<file path="src/rtl/cpu_cmd_sequencer_pkg.sv">
// Shared command encodings and types for the CPU command sequencer.
// Optional RAW gap feature is controlled by CPU_CMD_SEQ_HAZARD_EN.
package cpu_cmd_sequencer_pkg;

  localparam int CMD_W = 13;

  localparam logic [1:0] OP_LOAD  = 2'b00;
  localparam logic [1:0] OP_STORE = 2'b01;
  localparam logic [1:0] OP_ADD   = 2'b10;
  localparam logic [1:0] OP_SUB   = 2'b11;

  // Packed layout: [12:11]=op, [10:9]=reg, [8:0]=addr
  typedef struct packed {
    logic [1:0] op;
    logic [1:0] rnum;
    logic [8:0] addr;
  } cmd_t;

  typedef enum logic [1:0] {
    ST_IDLE  = 2'b00,
    ST_ISSUE = 2'b01
`ifdef CPU_CMD_SEQ_HAZARD_EN
    , ST_GAP = 2'b10
`endif
  } seq_state_e;

  function automatic logic raw_hazard(input logic [1:0] prev_op,
                                      input logic [1:0] prev_reg,
                                      input cmd_t       nxt);
    return (prev_op == OP_LOAD) && (nxt.op == OP_STORE) && (nxt.rnum == prev_reg);
  endfunction

endpackage

</file>
<file path="src/rtl/cpu_cmd_sequencer_fifo.sv">
// Synchronous FIFO holding pending commands; reports occupancy, full and empty.
module cpu_cmd_sequencer_fifo #(
  parameter int DEPTH = 4,
  parameter int WIDTH = 13
) (
  input  logic                     clk,
  input  logic                     rst,
  input  logic                     push,
  input  logic [WIDTH-1:0]         wdata,
  input  logic                     pop,
  output logic [WIDTH-1:0]         rdata,
  output logic [$clog2(DEPTH):0]   level,
  output logic                     full,
  output logic                     empty
);

  localparam int AW = $clog2(DEPTH);
  localparam int LW = AW + 1;

  logic [WIDTH-1:0] mem_r [DEPTH];
  logic [AW-1:0]    wr_ptr_r;
  logic [AW-1:0]    rd_ptr_r;
  logic [LW-1:0]    level_r;
  logic             push_s;
  logic             pop_s;

  assign full   = (level_r == LW'(DEPTH));
  assign empty  = (level_r == {LW{1'b0}});
  assign push_s = push && !full;
  assign pop_s  = pop && !empty;
  assign rdata  = mem_r[rd_ptr_r];
  assign level  = level_r;

  // Storage array; contents are don't-care until written
  always_ff @(posedge clk) begin
    if (push_s) mem_r[wr_ptr_r] <= wdata;
  end

  // Pointers and occupancy
  always_ff @(posedge clk or posedge rst) begin
    if (rst) begin
      wr_ptr_r <= {AW{1'b0}};
      rd_ptr_r <= {AW{1'b0}};
      level_r  <= {LW{1'b0}};
    end else begin
      if (push_s) wr_ptr_r <= wr_ptr_r + AW'(1);
      if (pop_s)  rd_ptr_r <= rd_ptr_r + AW'(1);
      case ({push_s, pop_s})
        2'b10:   level_r <= level_r + LW'(1);
        2'b01:   level_r <= level_r - LW'(1);
        default: level_r <= level_r;
      endcase
    end
  end

endmodule

</file>
<file path="src/rtl/cpu_cmd_sequencer.sv">
// Pops queued commands and drives CPU select/regnumber/madd for HOLD_CYC clocks each.
// Define CPU_CMD_SEQ_HAZARD_EN to insert one gap cycle on load->store to the same reg.
module cpu_cmd_sequencer
  import cpu_cmd_sequencer_pkg::*;
#(
  parameter int         DEPTH    = 4,
  parameter int         HOLD_CYC = 2,
  parameter logic [1:0] IDLE_SEL = 2'b10
) (
  input  logic                   clk,
  input  logic                   rst,
  input  logic                   cmd_valid,
  output logic                   cmd_ready,
  input  logic [CMD_W-1:0]       cmd_data,
  output logic [1:0]             select,
  output logic [1:0]             regnumber,
  output logic [8:0]             madd,
  output logic                   busy,
  output logic                   done,
  output logic [15:0]            issued_count,
  output logic [$clog2(DEPTH):0] fifo_level
);

  localparam int              CNT_W   = (HOLD_CYC > 1) ? $clog2(HOLD_CYC) : 1;
  localparam logic [CNT_W-1:0] HOLD_M1 = CNT_W'(HOLD_CYC - 1);

  seq_state_e       state_r, state_nxt_s;
  logic [CNT_W-1:0] cnt_r, cnt_nxt_s;
  logic             pop_s;
  logic             fifo_full_s, fifo_empty_s;
  logic [CMD_W-1:0] head_bits_s;
  cmd_t             head_s;
  logic             cnt_zero_s;
  logic [1:0]       select_r, sel_nxt_s;
  logic [1:0]       regnumber_r, reg_nxt_s;
  logic [8:0]       madd_r, madd_nxt_s;
  logic             done_r, done_nxt_s;
  logic [15:0]      issued_count_r;
`ifdef CPU_CMD_SEQ_HAZARD_EN
  logic [1:0]       last_op_r;
  logic             hazard_s;
`endif

  cpu_cmd_sequencer_fifo #(.DEPTH(DEPTH), .WIDTH(CMD_W)) u_fifo (
    .clk   (clk),
    .rst   (rst),
    .push  (cmd_valid && cmd_ready),
    .wdata (cmd_data),
    .pop   (pop_s),
    .rdata (head_bits_s),
    .level (fifo_level),
    .full  (fifo_full_s),
    .empty (fifo_empty_s)
  );

  assign head_s       = cmd_t'(head_bits_s);
  assign cnt_zero_s   = (cnt_r == {CNT_W{1'b0}});
  assign cmd_ready    = !fifo_full_s;
  assign busy         = (state_r != ST_IDLE) || !fifo_empty_s;
  assign select       = select_r;
  assign regnumber    = regnumber_r;
  assign madd         = madd_r;
  assign done         = done_r;
  assign issued_count = issued_count_r;
`ifdef CPU_CMD_SEQ_HAZARD_EN
  assign hazard_s     = raw_hazard(last_op_r, regnumber_r, head_s);
`endif

  // State register plus registered CPU-facing outputs
  always_ff @(posedge clk or posedge rst) begin
    if (rst) begin
      state_r        <= ST_IDLE;
      cnt_r          <= {CNT_W{1'b0}};
      select_r       <= IDLE_SEL;
      regnumber_r    <= 2'b00;
      madd_r         <= 9'd0;
      done_r         <= 1'b0;
      issued_count_r <= 16'd0;
`ifdef CPU_CMD_SEQ_HAZARD_EN
      last_op_r      <= OP_ADD;
`endif
    end else begin
      state_r     <= state_nxt_s;
      cnt_r       <= cnt_nxt_s;
      select_r    <= sel_nxt_s;
      regnumber_r <= reg_nxt_s;
      madd_r      <= madd_nxt_s;
      done_r      <= done_nxt_s;
      if ((state_r == ST_ISSUE) && cnt_zero_s) issued_count_r <= issued_count_r + 16'd1;
`ifdef CPU_CMD_SEQ_HAZARD_EN
      if (pop_s) last_op_r <= head_s.op;
`endif
    end
  end

  // Next-state: pop on entry to ISSUE, chain back-to-back when the queue has work
  always_comb begin
    state_nxt_s = state_r;
    cnt_nxt_s   = cnt_r;
    pop_s       = 1'b0;
    case (state_r)
      ST_IDLE: begin
        if (!fifo_empty_s) begin
          pop_s       = 1'b1;
          state_nxt_s = ST_ISSUE;
          cnt_nxt_s   = HOLD_M1;
        end else begin
          state_nxt_s = ST_IDLE;
        end
      end
      ST_ISSUE: begin
        if (!cnt_zero_s) begin
          cnt_nxt_s = cnt_r - CNT_W'(1);
        end else if (fifo_empty_s) begin
          state_nxt_s = ST_IDLE;
`ifdef CPU_CMD_SEQ_HAZARD_EN
        end else if (hazard_s) begin
          state_nxt_s = ST_GAP;
`endif
        end else begin
          pop_s       = 1'b1;
          state_nxt_s = ST_ISSUE;
          cnt_nxt_s   = HOLD_M1;
        end
      end
`ifdef CPU_CMD_SEQ_HAZARD_EN
      ST_GAP: begin
        if (!fifo_empty_s) begin
          pop_s       = 1'b1;
          state_nxt_s = ST_ISSUE;
          cnt_nxt_s   = HOLD_M1;
        end else begin
          state_nxt_s = ST_IDLE;
        end
      end
`endif
      default: begin
        state_nxt_s = ST_IDLE;
        cnt_nxt_s   = {CNT_W{1'b0}};
      end
    endcase
  end

  // Output next-values: load from head on pop, park select when not issuing
  always_comb begin
    sel_nxt_s  = select_r;
    reg_nxt_s  = regnumber_r;
    madd_nxt_s = madd_r;
    if (pop_s) begin
      sel_nxt_s  = head_s.op;
      reg_nxt_s  = head_s.rnum;
      madd_nxt_s = head_s.addr;
    end else if (state_nxt_s != ST_ISSUE) begin
      sel_nxt_s  = IDLE_SEL;
    end else begin
      sel_nxt_s  = select_r;
    end
    done_nxt_s = (state_nxt_s == ST_ISSUE) && (cnt_nxt_s == {CNT_W{1'b0}});
  end

endmodule

</file>
<file path="config.mk">
export PLATFORM = asap7
export DESIGN_NAME = cpu_cmd_sequencer
export DESIGN_NICKNAME = d
export VERILOG_FILES = /design/src/rtl/cpu_cmd_sequencer_pkg.sv /design/src/rtl/cpu_cmd_sequencer_fifo.sv /design/src/rtl/cpu_cmd_sequencer.sv
export SDC_FILE = /design/constraint.sdc
export NUM_CORES = 1
export LEC_CHECK = 0
export BUFFER_PORTS_ARGS = -buffer_cell BUFx2_ASAP7_75t_R
export CORE_MARGIN = 2
export CORE_UTILIZATION = 53
export CORNER = TC
export DETAILED_ROUTE_END_ITERATION = 10
export HOLD_SLACK_MARGIN = 6.0
export PLACE_DENSITY = 0.9
export SLEW_MARGIN = 0
export SYNTH_ARGS = -nofsm -noshare
export SYNTH_HDL_FRONTEND = slang
export SYNTH_SLANG_ARGS = --single-unit
</file>
<file path="constraint.sdc">
# times in ps, capacitances in fF
create_clock -name clk -period 230 [get_ports clk]
set_input_delay 11.5 -clock clk [delete_from_list [all_inputs] [get_ports clk]]
set_output_delay 11.5 -clock clk [all_outputs]
set_load 2 [all_outputs]
</file>
<file path="asap7_excerpts/config.mk">
# Some lines of asap7/config.mk
# The design's config.mk overrides what is set with ?=.
export DONT_USE_CELLS          = *x1p*_ASAP7* *xp*_ASAP7*
export DONT_USE_CELLS          += SDF* ICG*
export MIN_ROUTING_LAYER       ?= M2
export MIN_CLK_ROUTING_LAYER   ?= M4
export MAX_ROUTING_LAYER       ?= M7
</file>
<file path="asap7_excerpts/tech.lef">
# Some lines of asap7/lef/asap7_tech_1x_201209.lef
LAYER M2
  TYPE ROUTING ;
  DIRECTION HORIZONTAL ;
  WIDTH 0.018 ;
  PITCH 0.045 0.036 ;
END M2
LAYER M3
  TYPE ROUTING ;
  DIRECTION VERTICAL ;
  PITCH 0.036 ;
  WIDTH 0.018 ;
END M3
LAYER M4
  TYPE ROUTING ;
  DIRECTION HORIZONTAL ;
  PITCH 0.048 ;
  WIDTH 0.024 ;
END M4
LAYER M5
  TYPE ROUTING ;
  DIRECTION VERTICAL ;
  PITCH 0.048 ;
  WIDTH 0.024 ;
END M5
LAYER M6
  TYPE ROUTING ;
  DIRECTION HORIZONTAL ;
  PITCH 0.064 ;
  WIDTH 0.032 ;
END M6
LAYER M7
  TYPE ROUTING ;
  DIRECTION VERTICAL ;
  PITCH 0.064 ;
  WIDTH 0.032 ;
  TYPE ROUTING ;
  DIRECTION VERTICAL ;
END M7
# Some lines of asap7/lef/asap7sc7p5t_28_R_1x_220121a.lef
SITE asap7sc7p5t
  CLASS CORE ;
  SIZE 0.054 BY 0.270 ;
END asap7sc7p5t
</file>
<file path="asap7_excerpts/setRC.tcl">
# Some lines of asap7/setRC.tcl
# kohm/um and fF/um, for estimates until the routed wires are extracted.
set_layer_rc -layer M2 -resistance 4.62311E-02 -capacitance 1.84542E-01
set_layer_rc -layer M3 -resistance 3.63251E-02 -capacitance 1.53955E-01
set_layer_rc -layer M4 -resistance 2.03083E-02 -capacitance 1.89434E-01
set_layer_rc -layer M5 -resistance 1.93005E-02 -capacitance 1.71593E-01
set_layer_rc -layer M6 -resistance 1.18619E-02 -capacitance 1.76146E-01
set_layer_rc -layer M7 -resistance 1.25311E-02 -capacitance 1.47030E-01
set_wire_rc -signal -resistance 3.23151E-02 -capacitance 1.73323E-01
set_wire_rc -clock -resistance 5.13971E-02 -capacitance 1.44549E-01
</file>
<file path="asap7_excerpts/cells.lib">
/* Excerpt of the cell library that the flow read, with its values unchanged. It holds, for a
   selection of cell families, the type with the most total area after synthesis (run 1). It also
   covers part of the worst setup path after synthesis (run 1). Some of that path's arcs have their
   delay table, with only the index points near the path's slews and loads. Of an arc's conditions,
   only those that set its delay on the path are kept. Units and nominal conditions, the same in
   each file, are given once. Everything else is left out. */
/* asap7/lib/NLDM/asap7sc7p5t_AO_RVT_TT_nldm_211120.lib.gz */
library (asap7sc7p5t_AO_RVT_TT_nldm_211120) {
  delay_model : table_lookup;
  capacitive_load_unit (1,ff);
  leakage_power_unit : "1pW";
  time_unit : "1ps";
  voltage_unit : "1V";
  nom_temperature : 25;
  nom_voltage : 0.7;
  operating_conditions (PVT_0P7V_25C) {
    process : 1;
    temperature : 25;
    voltage : 0.7;
  }
  cell (AO21x1_ASAP7_75t_R) {
    area : 0.08748;
    leakage_power () {
      value : 121.333;
    }
    pin (Y) {
      direction : output;
      function : "(A1 * A2) + (B)";
      max_capacitance : 46.08;
    }
    pin (A1) {
      direction : input;
      capacitance : 0.556025;
    }
    pin (A2) {
      direction : input;
      capacitance : 0.57002;
    }
    pin (B) {
      direction : input;
      capacitance : 0.570737;
    }
  }
}
/* asap7/lib/NLDM/asap7sc7p5t_INVBUF_RVT_TT_nldm_220122.lib.gz */
library (asap7sc7p5t_INVBUF_RVT_TT_nldm_211120) {
  lu_table_template (delay_template_7x7_x1) {
    variable_1 : input_net_transition;
    variable_2 : total_output_net_capacitance;
  }
  cell (BUFx6f_ASAP7_75t_R) {
    area : 0.1458;
    pin (Y) {
      direction : output;
      function : "A";
      max_capacitance : 184.32;
      timing () {
        related_pin : "A";
        timing_sense : positive_unate;
        timing_type : combinational;
        cell_fall (delay_template_7x7_x1) {
          index_1 ("5, 10, 20, 40");
          index_2 ("5.76, 11.52");
          values ( \
            "18.1043, 21.8641", \
            "19.9362, 23.7036", \
            "23.4789, 27.2467", \
            "29.6023, 33.501" \
          );
        }
      }
    }
    pin (A) {
      direction : input;
      capacitance : 1.20287;
    }
  }
}
/* asap7/lib/NLDM/asap7sc7p5t_OA_RVT_TT_nldm_211120.lib.gz */
library (asap7sc7p5t_OA_RVT_TT_nldm_211120) {
  cell (OA211x2_ASAP7_75t_R) {
    area : 0.11664;
    leakage_power () {
      value : 158.446;
    }
    pin (Y) {
      direction : output;
      function : "(A1 * B * C) + (A2 * B * C)";
      max_capacitance : 92.16;
    }
    pin (A1) {
      direction : input;
      capacitance : 0.488092;
    }
    pin (A2) {
      direction : input;
      capacitance : 0.516908;
    }
    pin (B) {
      direction : input;
      capacitance : 0.393812;
    }
    pin (C) {
      direction : input;
      capacitance : 0.404454;
    }
  }
}
/* asap7/lib/NLDM/asap7sc7p5t_SEQ_RVT_TT_nldm_220123.lib */
library (asap7sc7p5t_SEQ_RVT_TT_nldm_220123) {
  lu_table_template (delay_template_7x7) {
    variable_1 : input_net_transition;
    variable_2 : total_output_net_capacitance;
  }
  cell (DFFASRHQNx1_ASAP7_75t_R) {
    area : 0.37908;
    pin (QN) {
      direction : output;
      function : "IQN";
      max_capacitance : 46.08;
      timing () {
        related_pin : "CLK";
        timing_sense : non_unate;
        timing_type : rising_edge;
        cell_fall (delay_template_7x7) {
          index_1 ("5, 10, 20");
          index_2 ("2.88, 5.76");
          values ( \
            "67.2161, 80.6453", \
            "68.9454, 82.3745", \
            "72.3062, 85.7377" \
          );
        }
      }
    }
    pin (CLK) {
      direction : input;
      capacitance : 0.462899;
    }
    pin (D) {
      direction : input;
      capacitance : 0.561679;
    }
    pin (RESETN) {
      direction : input;
      capacitance : 0.73979;
    }
    pin (SETN) {
      direction : input;
      capacitance : 1.07945;
    }
    ff (IQN,IQNN) {
      clear : "!SETN";
      clocked_on : "CLK";
      next_state : "!D";
      preset : "!RESETN";
    }
  }
  cell (DFFHQNx1_ASAP7_75t_R) {
    area : 0.2916;
    leakage_power () {
      value : 229.737;
    }
    pin (QN) {
      direction : output;
      function : "IQN";
      max_capacitance : 46.08;
    }
    pin (CLK) {
      direction : input;
      capacitance : 0.474736;
    }
    pin (D) {
      direction : input;
      capacitance : 0.558822;
    }
    ff (IQN,IQNN) {
      clocked_on : "CLK";
      next_state : "!D";
    }
  }
}
/* asap7/lib/NLDM/asap7sc7p5t_SIMPLE_RVT_TT_nldm_211120.lib.gz */
library (asap7sc7p5t_SIMPLE_RVT_TT_nldm_211120) {
  lu_table_template (delay_template_7x7_x1) {
    variable_1 : input_net_transition;
    variable_2 : total_output_net_capacitance;
  }
  cell (OR4x1_ASAP7_75t_R) {
    area : 0.10206;
    pin (Y) {
      direction : output;
      function : "(A) + (B) + (C) + (D)";
      max_capacitance : 46.08;
      timing () {
        related_pin : "D";
        timing_sense : positive_unate;
        timing_type : combinational;
        cell_fall (delay_template_7x7_x1) {
          index_1 ("5, 10, 20, 40");
          index_2 ("0.72, 1.44");
          values ( \
            "36.674, 40.7448", \
            "37.6846, 41.7428", \
            "39.549, 43.6281", \
            "42.9612, 47.0284" \
          );
        }
      }
    }
    pin (A) {
      direction : input;
      capacitance : 0.596175;
    }
    pin (B) {
      direction : input;
      capacitance : 0.551855;
    }
    pin (C) {
      direction : input;
      capacitance : 0.547777;
    }
    pin (D) {
      direction : input;
      capacitance : 0.567232;
    }
  }
  cell (XNOR2x1_ASAP7_75t_R) {
    area : 0.17496;
    pin (Y) {
      direction : output;
      function : "(A * B) + (!A * !B)";
      max_capacitance : 46.08;
      timing () {
        related_pin : "B";
        timing_sense : negative_unate;
        timing_type : combinational;
        when : "!A";
        cell_rise (delay_template_7x7_x1) {
          index_1 ("20, 40");
          index_2 ("0.72, 1.44");
          values ( \
            "13.9732, 17.0987", \
            "17.5456, 21.2578" \
          );
        }
      }
    }
    pin (A) {
      direction : input;
      capacitance : 1.51956;
    }
    pin (B) {
      direction : input;
      capacitance : 1.51635;
    }
  }
}
</file>
# ---- Use of the excerpt's cells after synthesis (run 1)
# lib_cell count area_um2
set synth_cell_usage {}
lappend synth_cell_usage {DFFHQNx1 52 15.163}
lappend synth_cell_usage {DFFASRHQNx1 39 14.784}
lappend synth_cell_usage {AO21x1 54 4.724}
lappend synth_cell_usage {OA211x2 31 3.616}
lappend synth_cell_usage {XNOR2x1 5 0.875}
lappend synth_cell_usage {OR4x1 7 0.714}
lappend synth_cell_usage {BUFx6f 1 0.146}
lappend synth_cell_usage {{other types (19)} 259 20.456}
lappend synth_cell_usage {total 448 60.478}

# ---- Worst setup path after synthesis (run 1), arc by arc
# OpenSTA, ideal clock, no wires.
dict set report synth_path_start {
  path_kind {register to register}
  launch_clk_at_ps 0.0
}
# lib_cell pins edge_in_out input_transition_ps fanout load_fF arc_delay_ps
set synth_arcs {}
lappend synth_arcs {DFFASRHQNx1 {CLK to QN} {rise to fall} 0.0 4 2.89 65.5}
lappend synth_arcs {OR4x1 {B to Y} {fall to fall} 38.2 1 0.57 40.9}
lappend synth_arcs {OR4x1 {D to Y} {fall to fall} 13.2 1 1.20 41.0}
lappend synth_arcs {BUFx6f {A to Y} {fall to fall} 17.5 9 6.16 22.9}
lappend synth_arcs {OR5x1 {E to Y} {fall to fall} 11.8 1 1.52 51.8}
lappend synth_arcs {XNOR2x1 {B to Y} {fall to rise} 22.5 1 0.56 13.7}
dict set report synth_capture {
  arrival_time_ps 235.8
  required_time_ps 203.5
  setup_slack_ps -32.3
}

==> results of run 1 <==
[logic make-up (layout without fill, tap and decap cells)]
family          Yosys count  count (layout)  share of synthesized area, %
xor+xnor                 19              19                         5.159
flops                    91              91                         49.52
other cells               1              39                       0.07232
buf+inv                 106             259                         9.209
simple gates            125             127                         18.54
compound gates          106             106                         17.50
[worst max-delay path, cell delays in order, from the launching register on]
cell	delay, ps
DFFASRHQNx1	85
AND3x4	43
BUFx6f	19
NAND2x2	10
BUFx6f	17
[metrics by stage]
stage | setup TNS [ps] | hold slack, ps | instance area (um^2) | setup WS [ps]
final | -1020 | 13.10 | 80.23 | -23.85
after floorplan | -132.9 | 19.70 | 62.62 | -21.90
after detailed placement | -232.7 | 33.91 | 70.52 | -26.75
after global placement | -162.2 | 33.59 | 70.52 | -21.37
after global routing | -1252 | 7.084 | 80.23 | -33.75
after CTS | -591.7 | 6.368 | 77.78 | -23.39
[final timing paths]
path	from	to	slack, ps	depth (start not counted)
min in group asynchronous	rst	madd[1]	20	6
max	u_fifo.level[1]	busy	-24	4
min	cmd_data[9]	u_fifo.mem_r[3][9]	13	5
min reg2reg	u_fifo.mem_r[2][5]	u_fifo.mem_r[2][5]	63	2
max in group asynchronous	rst	select[1]	168	6
max reg2reg	u_fifo.level[0]	u_fifo.mem_r[2][4]	-23	7
[layout by cell type (no fill, tap or decap), types with 7 or more instances in the layout]
cell type / count
AND3x1: 27
NAND2x1: 26
TIEHIx1: 39
OA21x2: 16
INVx1: 75
NOR2x2: 14
BUFx6f: 26
BUFx3: 42
DFFASRHQNx1: 39
OR3x1: 18
NOR2x1: 17
OR4x1: 7
DFFHQNx1: 52
BUFx2: 103
OA211x2: 31
XNOR2x2: 13
AO21x1: 54
[registers in the layout (all words and copies together) (netlist names)]
register	cells
u_fifo.mem_r	52
issued_count	16
madd	9
u_fifo.level	3
regnumber	2
select	2
u_fifo.rd_ptr_r	2
u_fifo.wr_ptr_r	2
cnt_r	1
done	1
state_r	1
[area by class of cell]
class	count	area, um^2	area share (%)
Clock buffer	14	1.414	1.763
Clock inverter	2	0.1750	0.2181
Inverter	79	3.587	4.470
Multi-Input combinational cell	252	26.40	32.91
Sequential cell	91	29.95	37.33
Tap cell	76	2.216	2.762
Tie cell	39	1.706	2.126
Timing Repair Buffer	164	14.78	18.43
[power by group through the flow]
stage | logic, mW | clock network [mW] | registers (mW)
after floorplan | 1.02 | 0 | 0.965
after global placement | 1.27 | 0 | 0.972
after detailed placement | 1.29 | 0 | 0.979
after CTS | 1.44 | 0.260 | 0.948
after global routing | 1.61 | 0.276 | 0.972
final | 1.55 | 0.261 | 0.962
[per-layer routing]
metal	up-vias	track usage [%]	wire, um
M1	1785	-	-
M2	2510	16.68	450
M3	412	16.09	759
M4	53	1.806	189
M5	0	2.865	46
M6	0	0	0
M7	-	0	0
[repair_timing]
action | CTS | global route
pin swaps | 22 | 12
hold endpoints to repair | 85 | 4
setup buffers | 12 | 6
cloned | 3 | 4
hold buffers | 45 | 4
gates resized for setup | 26 | 34
setup endpoints to repair | 44 | 85
==> flow_metrics.env, run 1 <==
export IMPL_grt_pass1_vias=4334
export IMPL_synth_main_ff_cell="DFFHQNx1"
export IMPL_setup_viol_count_final=81
export IMPL_rows=38
export IMPL_dieArea_um2=215.6
export IMPL_firstDrtPassIters=4
export IMPL_switching_share_pct=36.33
export IMPL_numPortBuffers=50
export IMPL_period_share_pct=110.4
export IMPL_finalCriticalPeriod_ps=253.8
export IMPL_path_clk_slew_ps=44
export IMPL_numCtsBuffers=9
export IMPL_max_freq_ghz=3.939
export IMPL_arrival_ps=242
export IMPL_slew_headroom_pct=72.97
export IMPL_grt_usage_pct=7.713
export IMPL_dieWidth_um=14.68
export IMPL_syn_avg_cell_area_um2=0.1350
export IMPL_wl_per_cell_um=2.017
export IMPL_start_util_pct=55.69
export IMPL_worst_ep_required_time_ps=219
export IMPL_ys_seq_area_share_pct=49.52
export IMPL_gp_congestion=0.5529
export IMPL_syn_inst=448
export IMPL_cp_end_kind="primary output"
export IMPL_fin_ws_ps=-23.85
export IMPL_grt_max_degree=54
export IMPL_clockBufferDepth=2
export IMPL_crit_type="reg2out"
export IMPL_clockRootBuffer="BUFx2"
export IMPL_syn_area_um2=60.48
export IMPL_leakage_nw=66.50
export IMPL_netlist_area_leader_share_pct=25.07
export IMPL_crit_fanout=3
export IMPL_ir_worst_vdd_v=0.01245
export IMPL_rsz0062_at_grt="yes"
export IMPL_yosys_top_cells_area="DFFHQNx1 (25%), DFFASRHQNx1 (24%), AO21x1 (7.8%)"
export IMPL_place_inst=627
export IMPL_ys_ff_latch=91
export IMPL_final_util_pct=73.89
export IMPL_intPower_mw=1.765
export IMPL_fin_nets=652
export IMPL_pin_count=51
export IMPL_die_height_um=14.68
export IMPL_clkPwrFrac_pct=9.4
export IMPL_drtIter0Drc=160
export IMPL_htreeDepth=3
export IMPL_dp_hpwl_um=865.6
export IMPL_drc_errors=0
export IMPL_power_density_nw_per_um2=34560
export IMPL_fp_coreArea_um2=108.6
export IMPL_yosysUniqueCellTypes=26
export IMPL_fillers=426
export IMPL_drv_slew=0
export IMPL_finalNonFillerCells=717
export IMPL_async_flop_share_pct=42.86
export IMPL_cts_sinks=91
export IMPL_drv_cap=0
export IMPL_hold_violations=0
export IMPL_vias=4760
export IMPL_min_path_type="in2reg"
export IMPL_clock_latency_ps=70
export IMPL_synth_most_common_cell="INVx1"
export IMPL_status="complete, but fails checks"
export IMPL_via_per_inst=6.639
export IMPL_drive_gt1_share_pct=42.90
export IMPL_area_delta_synth_final_pct=32.67
export IMPL_tritoncts="built"
export IMPL_wirelength_mm=1.446
export IMPL_seqPwrFrac_pct=34.7
export IMPL_switchingPower_mw=1.007
export IMPL_p_total_mw=2.773
export IMPL_max_slew_worst_pin_slew_ps=86.48
export IMPL_grt_pass1_wl_mm=2.154
export IMPL_skew_ps=7.452
export IMPL_violations="negative setup slack"
export IMPL_gr_total_overflow=0
export IMPL_ant_nets=0
export IMPL_combPwrFrac_pct=55.9
export IMPL_yosysWarnings=1
export IMPL_synth_top_area_cell="DFFHQNx1"
export IMPL_synth_common_cells="INVx1 (79), AO21x1 (54), DFFHQNx1 (52)"
export IMPL_cp_start_kind="register"
export IMPL_antenna_cells=0
No activity file was read; power rests on OpenSTA's default activity.
==> run 2, diff against run 1 <==
Settings changed: PLACE_DENSITY 0.9 to 0.89, SYNTH_HIERARCHICAL from default to 1, SYNTH_MINIMUM_KEEP_SIZE from default to 0.
==> run 2 against run 1 <==
Compared with the run above:
- the run still ends with negative setup slack unresolved
- core utilization shrank 2.7 points
- register-to-register slack lost 25 ps
- hold slack improved by 0.45 ps
- sequential share of layout area fell by 0.32 points
- wire length fell by 11%
- via count fell by 3.1%
- sequential cell count is the same
- global-route usage fell by 1.0 points
- power rose by 1.9%
- die area increased by 2.5%
- clock-buffer cell count is the same
- largest power group unchanged
==> flow_metrics.env, run 2 <==
export IMPL_worst_ep_required_time_ps=291
export IMPL_largest_reg_flops=52
export IMPL_top_register="u_fifo/mem_r"
export IMPL_fin_ws_ps=-48.54
export IMPL_rrSetupSlack_ps=-49
export IMPL_fin_nets=648
export IMPL_wl_m2_um=477
export IMPL_grt_pass1_vias=4203
export IMPL_clockRootBuffer="BUFx4"
export IMPL_hold_violations=0
export IMPL_synth_most_common_cell="INVx1"
export IMPL_yosysUniqueCellTypes=27
export IMPL_wl_m3_um=664
export IMPL_pin_count=51
export IMPL_slew_headroom_pct=62.47
export IMPL_gr_total_overflow=0
export IMPL_cp_end_kind="register"
export IMPL_cts_sinks=91
export IMPL_max_freq_ghz=3.590
export IMPL_vias=4612
export IMPL_power_density_nw_per_um2=34900
export IMPL_rsz0062_at_grt="yes"
export IMPL_dieWidth_um=14.87
export IMPL_finalCriticalPeriod_ps=278.5
export IMPL_yosys_top_cells_area="DFFHQNx1 (24%), DFFASRHQNx1 (24%), AO21x1 (7.7%)"
export IMPL_reg2reg_depth=8
export IMPL_synth_main_ff_cell="DFFHQNx1"
export IMPL_yosysWarnings=33
export IMPL_leakage_nw=67.09
export IMPL_cp_start_kind="register"
export IMPL_syn_avg_cell_area_um2=0.1370
export IMPL_arrival_ps=340
export IMPL_firstDrtPassIters=4
export IMPL_start_util_pct=55.04
export IMPL_syn_area_um2=62.59
export IMPL_crit_fanout=4
export IMPL_netlist_area_leader_share_pct=24.23
export IMPL_drc_errors=0
export IMPL_synth_top_area_cell="DFFHQNx1"
export IMPL_drv_slew=0
export IMPL_violations="negative setup slack"
export IMPL_skew_ps=5.093
export IMPL_path_clk_slew_ps=28
export IMPL_min_path_type="in2async"
export IMPL_wl_per_cell_um=1.803
export IMPL_fp_coreArea_um2=113.7
export IMPL_wirelength_mm=1.289
export IMPL_final_util_pct=71.17
export IMPL_status="complete, but fails checks"
export IMPL_rows=39
export IMPL_drtIter0Drc=65
export IMPL_numPortBuffers=50
export IMPL_mostFrequentLayoutCells="BUFx2 (89), INVx1 (64), AO21x1 (55)"
export IMPL_async_flop_share_pct=42.86
export IMPL_fin_hold_ws_ps=13.55
export IMPL_p_total_mw=2.824
export IMPL_synth_common_cells="INVx1 (70), AO21x1 (55), DFFHQNx1 (52)"
export IMPL_tritoncts="built"
export IMPL_drive_gt1_share_pct=44.11
export IMPL_area_delta_synth_final_pct=29.30
export IMPL_setup_viol_count_final=86
export IMPL_drv_cap=0
export IMPL_clockBufferDepth=2
export IMPL_ir_worst_vdd_v=0.01403
export IMPL_via_per_inst=6.450
export IMPL_place_inst=638
export IMPL_dp_hpwl_um=877.3
export IMPL_multiInputGateArea_um2=27.69
export IMPL_dieArea_um2=221.0
export IMPL_finalNonFillerCells=715
export IMPL_antenna_cells=0
export IMPL_seqCellArea_um2=29.95
export IMPL_gp_congestion=0.5437
export IMPL_htreeDepth=3
export IMPL_max_slew_worst_pin_slew_ps=120.1
export IMPL_route_m4_wl_um=121
export IMPL_period_share_pct=121.1
export IMPL_ant_nets=0
export IMPL_die_height_um=14.87
export IMPL_clock_latency_ps=65
export IMPL_fillers=487
export IMPL_tns_ps=-2598
export IMPL_ys_ff_latch=91
export IMPL_grt_usage_pct=6.672
export IMPL_crit_type="reg2reg"
export IMPL_grt_pass1_wl_mm=1.993
export IMPL_syn_inst=457
export IMPL_numCtsBuffers=9
export IMPL_grt_max_degree=28
export IMPL_ys_seq_area_share_pct=47.85
export IMPL_mostFrequentLayoutCell="BUFx2"
[run 2: cell types whose count changed after synthesis, moves of 3 or more]
cell | before | now
OA211x2 | 31 | 20
NAND2x1 | 30 | 33
BUFx6f | 1 | 8
OR3x1 | 18 | 9
OA21x2 | 16 | 26
BUFx2 | 21 | 12
AO21x2 | 0 | 24
INVx1 | 79 | 70
AND2x2 | 4 | 7
[run 2: final cells by class]
type                    instances  area share [%]
clock inverters                 2          0.5224
well taps                      78           2.810
multi-input cells             270           34.21
flip-flops and latches         91           37.00
inverters                      71           4.143
clock buffers                  14           2.396
tie cells                      39           2.108
repair buffers                150           16.81
[run 2: repair_timing]
action                                 in CTS  in global routing
setup endpoints to repair                  85                 88
gates resized for setup                    13                 30
endpoints found under the hold margin      71                  4
hold buffers                               41                  2
setup buffers                               6                 11
cloned                                      2                  4
pin swaps                                  17                 30
[run 2: per-layer routing]
metal | share of wire, % | GRT usage, %
M7 | 0 | 0
M6 | 0 | 0
M5 | 1.9 | 1.696
M4 | 9.4 | 2.252
M3 | 52 | 13.78
M2 | 37 | 14.61
[run 2: power breakdown]
group	switching, mW	leakage (nW)	internal [mW]
Clock	0.164	2.88	0.167
Combinational	0.701	45.7	0.847
Sequential	0.130	18.5	0.814
[run 2: cell families after synthesis]
| logic type | synth area share (%) |
|---|---|
| DFF | 47.85 |
| AOI/OAI and AO/OA | 20.31 |
| other | 0.1398 |
| xor gates and xnor gates | 4.729 |
| and+or+nand+nor | 17.31 |
| buffers and inverters | 9.667 |
[run 2: path summary, 6_finish.rpt]
check                                   start            endpoint
max in group asynchronous                 rst    issued_count[10]
min in group clk                  cmd_data[1]  u_fifo/mem_r[0][1]
hold reg to reg            u_fifo/mem_r[3][7]  u_fifo/mem_r[3][7]
setup / recovery              u_fifo/level[1]     u_fifo/level[2]
setup reg to reg              u_fifo/level[1]     u_fifo/level[2]
hold / removal                            rst     u_fifo/level[2]
[run 2: stage by stage]
stage          setup slack (ps)  instance area, um^2
2_1_floorplan            -75.43                64.82
3_3_place_gp             -32.95                72.11
3_5_place_dp             -39.71                72.11
4_1_cts                  -39.73                78.41
5_1_grt                  -53.35                80.93
6_report                 -48.54                80.93
[run 2: worst max-delay path, cell delays in order (launching register included)]
cell         delay [ps]
DFFASRHQNx1          73
BUFx3                29
AND3x4               31
INVx4                11
NAND2x2              15
INVx4                 9
OR3x1                40
OR3x1                31
OA211x2              35
==> run 3, diff against run 2 <==
Settings changed: BUFFER_PORTS_ARGS -buffer_cell BUFx2_ASAP7_75t_R to -buffer_cell BUFx3_ASAP7_75t_R.
==> run 3 against run 2 <==
Compared with the run above:
- largest cell class unchanged
- register-to-register slack lost 3 ps
- first-iteration DRC count increased by 110%
- critical path depth increased by 1
- the run still ends with negative setup slack unresolved
- cell count down 0.28%
- maximum frequency down 0.91%
==> flow_metrics.env, run 3 (synthesized netlist as in run 2, its figures left out) <==
export IMPL_worst_ep_required_time_ps=292
export IMPL_gr_total_overflow=0
export IMPL_grt_pass1_wl_mm=2.093
export IMPL_numPortBuffers=50
export IMPL_violations="negative setup slack"
export IMPL_tritoncts="built"
export IMPL_area_delta_synth_final_pct=30.24
export IMPL_setup_viol_count_final=82
export IMPL_drv_cap=0
export IMPL_cp_end_kind="register"
export IMPL_ir_worst_vdd_v=0.01399
export IMPL_clockBufferDepth=2
export IMPL_grt_max_degree=26
export IMPL_leakage_nw=69.07
export IMPL_status="complete, but fails checks"
export IMPL_grt_pass1_vias=4353
export IMPL_firstDrtPassIters=4
export IMPL_tns_ps=-2616
export IMPL_crit_type="reg2reg"
export IMPL_hold_violations=0
export IMPL_via_per_inst=6.466
export IMPL_clock_latency_ps=66
export IMPL_vias=4610
export IMPL_clkPwrFrac_pct=10.8
export IMPL_dieArea_um2=221.0
export IMPL_pin_count=51
export IMPL_finalCriticalPeriod_ps=281.1
export IMPL_mostFrequentLayoutCells="BUFx3 (79), INVx1 (64), AO21x1 (55)"
export IMPL_fp_coreArea_um2=113.7
export IMPL_intPower_mw=1.844
export IMPL_skew_ps=4.548
export IMPL_wirelength_mm=1.299
export IMPL_antenna_cells=0
export IMPL_gp_congestion=0.5575
export IMPL_fin_ws_ps=-51.09
export IMPL_top_register="u_fifo/mem_r"
export IMPL_drc_errors=0
export IMPL_largest_reg_flops=52
export IMPL_path_clk_slew_ps=26
export IMPL_slew_headroom_pct=60.84
export IMPL_cts_sinks=91
export IMPL_drtIter0Drc=137
export IMPL_drive_gt1_share_pct=43.94
export IMPL_crit_fanout=8
export IMPL_max_freq_ghz=3.558
export IMPL_start_util_pct=55.04
export IMPL_switchingPower_mw=0.9957
export IMPL_post_dp_cell_area_um2=72.81
export IMPL_wl_per_cell_um=1.822
export IMPL_seqPwrFrac_pct=33.3
export IMPL_mostFrequentLayoutCell="BUFx3"
export IMPL_rsz0062_at_grt="yes"
export IMPL_cp_start_kind="register"
export IMPL_grt_usage_pct=6.997
export IMPL_dp_hpwl_um=911.8
export IMPL_combPwrFrac_pct=55.8
export IMPL_final_util_pct=71.68
export IMPL_ant_nets=0
export IMPL_rows=39
export IMPL_stdcell_area_um2=81.52
export IMPL_min_path_type="in2async"
export IMPL_drv_slew=0
export IMPL_period_share_pct=122.2
export IMPL_p_total_mw=2.839
export IMPL_htreeDepth=3
export IMPL_clockRootBuffer="BUFx4"
export IMPL_switching_share_pct=35.07
export IMPL_max_slew_worst_pin_slew_ps=125.3
export IMPL_rrSetupSlack_ps=-51
export IMPL_fin_nets=646
export IMPL_arrival_ps=343
export IMPL_fillers=470
export IMPL_power_density_nw_per_um2=34830
export IMPL_numCtsBuffers=9
export IMPL_die_height_um=14.87
export IMPL_dieWidth_um=14.87
[run 3: changes by cell type in the layout (fill, tap and decap cells not counted), sizes merged]
cell   previous run  this run
BUF             164       162
OA211            21        20
NAND2            36        35
INV              72        74
[run 3: worst max-delay path, cell delays in order (launching register included)]
cell and delay (ps):
DFFASRHQNx1 75, NAND2x2 25, NOR2x2 15, INVx2 12
AND2x4 24, AND2x4 20, OA211x2 39, BUFx6f 28
NOR2x1 13, AO21x1 24
[run 3: power by group through the flow]
stage	logic, mW	registers (mW)	clock network [mW]
after CTS	1.51	0.941	0.308
final	1.59	0.946	0.308
after detailed placement	1.42	0.957	0
after global placement	1.40	0.951	0
after global routing	1.65	0.957	0.323
after floorplan	1.14	0.955	0
[run 3: area by class of cell]
| class | count | area, um^2 | area share, % |
|---|---|---|---|
| tie cells | 39 | 1.706 | 2.093 |
| clock buffers | 12 | 1.633 | 2.003 |
| well taps | 78 | 2.274 | 2.790 |
| clock inverters | 4 | 0.5395 | 0.6618 |
| multi-input cells | 268 | 27.43 | 33.64 |
| flip-flops and latches | 91 | 29.95 | 36.74 |
| repair buffers | 150 | 14.65 | 17.98 |
| inverters | 71 | 3.339 | 4.096 |
[run 3: stage by stage]
step	hold slack (ps)	cells	setup slack [ps]
2_1_floorplan	5.080	494	-75.43
3_3_place_gp	26.14	637	-35.90
3_5_place_dp	26.97	637	-42.74
4_1_cts	13.08	708	-43.52
5_1_grt	10.93	713	-55.63
6_report	13.27	713	-51.09
[run 3: worst paths after layout]
path	startpoint	cells after the start	endpoint
setup / recovery	u_fifo/level[0]	9	u_fifo/mem_r[2][1]
hold / removal	rst	6	u_fifo/wr_ptr_r[1]
setup reg to reg	u_fifo/level[0]	9	u_fifo/mem_r[2][1]
hold reg to reg	u_fifo/mem_r[3][10]	2	u_fifo/mem_r[3][10]
max in group asynchronous	rst	6	issued_count[4]
min in group clk	cmd_valid	4	u_fifo/level[1]
[run 3: routing by layer]
metal	global-route usage (%)	wire, um
M2	15.05	466
M4	1.397	114
M3	15.16	681
M6	0	0
M7	0	0
M5	2.124	36
[run 3: what timing repair did]
item / 4_1_cts / 5_1_grt
hold endpoints to repair: 72 / 0
hold buffers: 43 / 0
gates resized for setup: 15 / 31
endpoints found under the setup margin: 86 / 85
cloned: 4 / 1
setup buffers: 10 / 7
pin swaps: 23 / 19
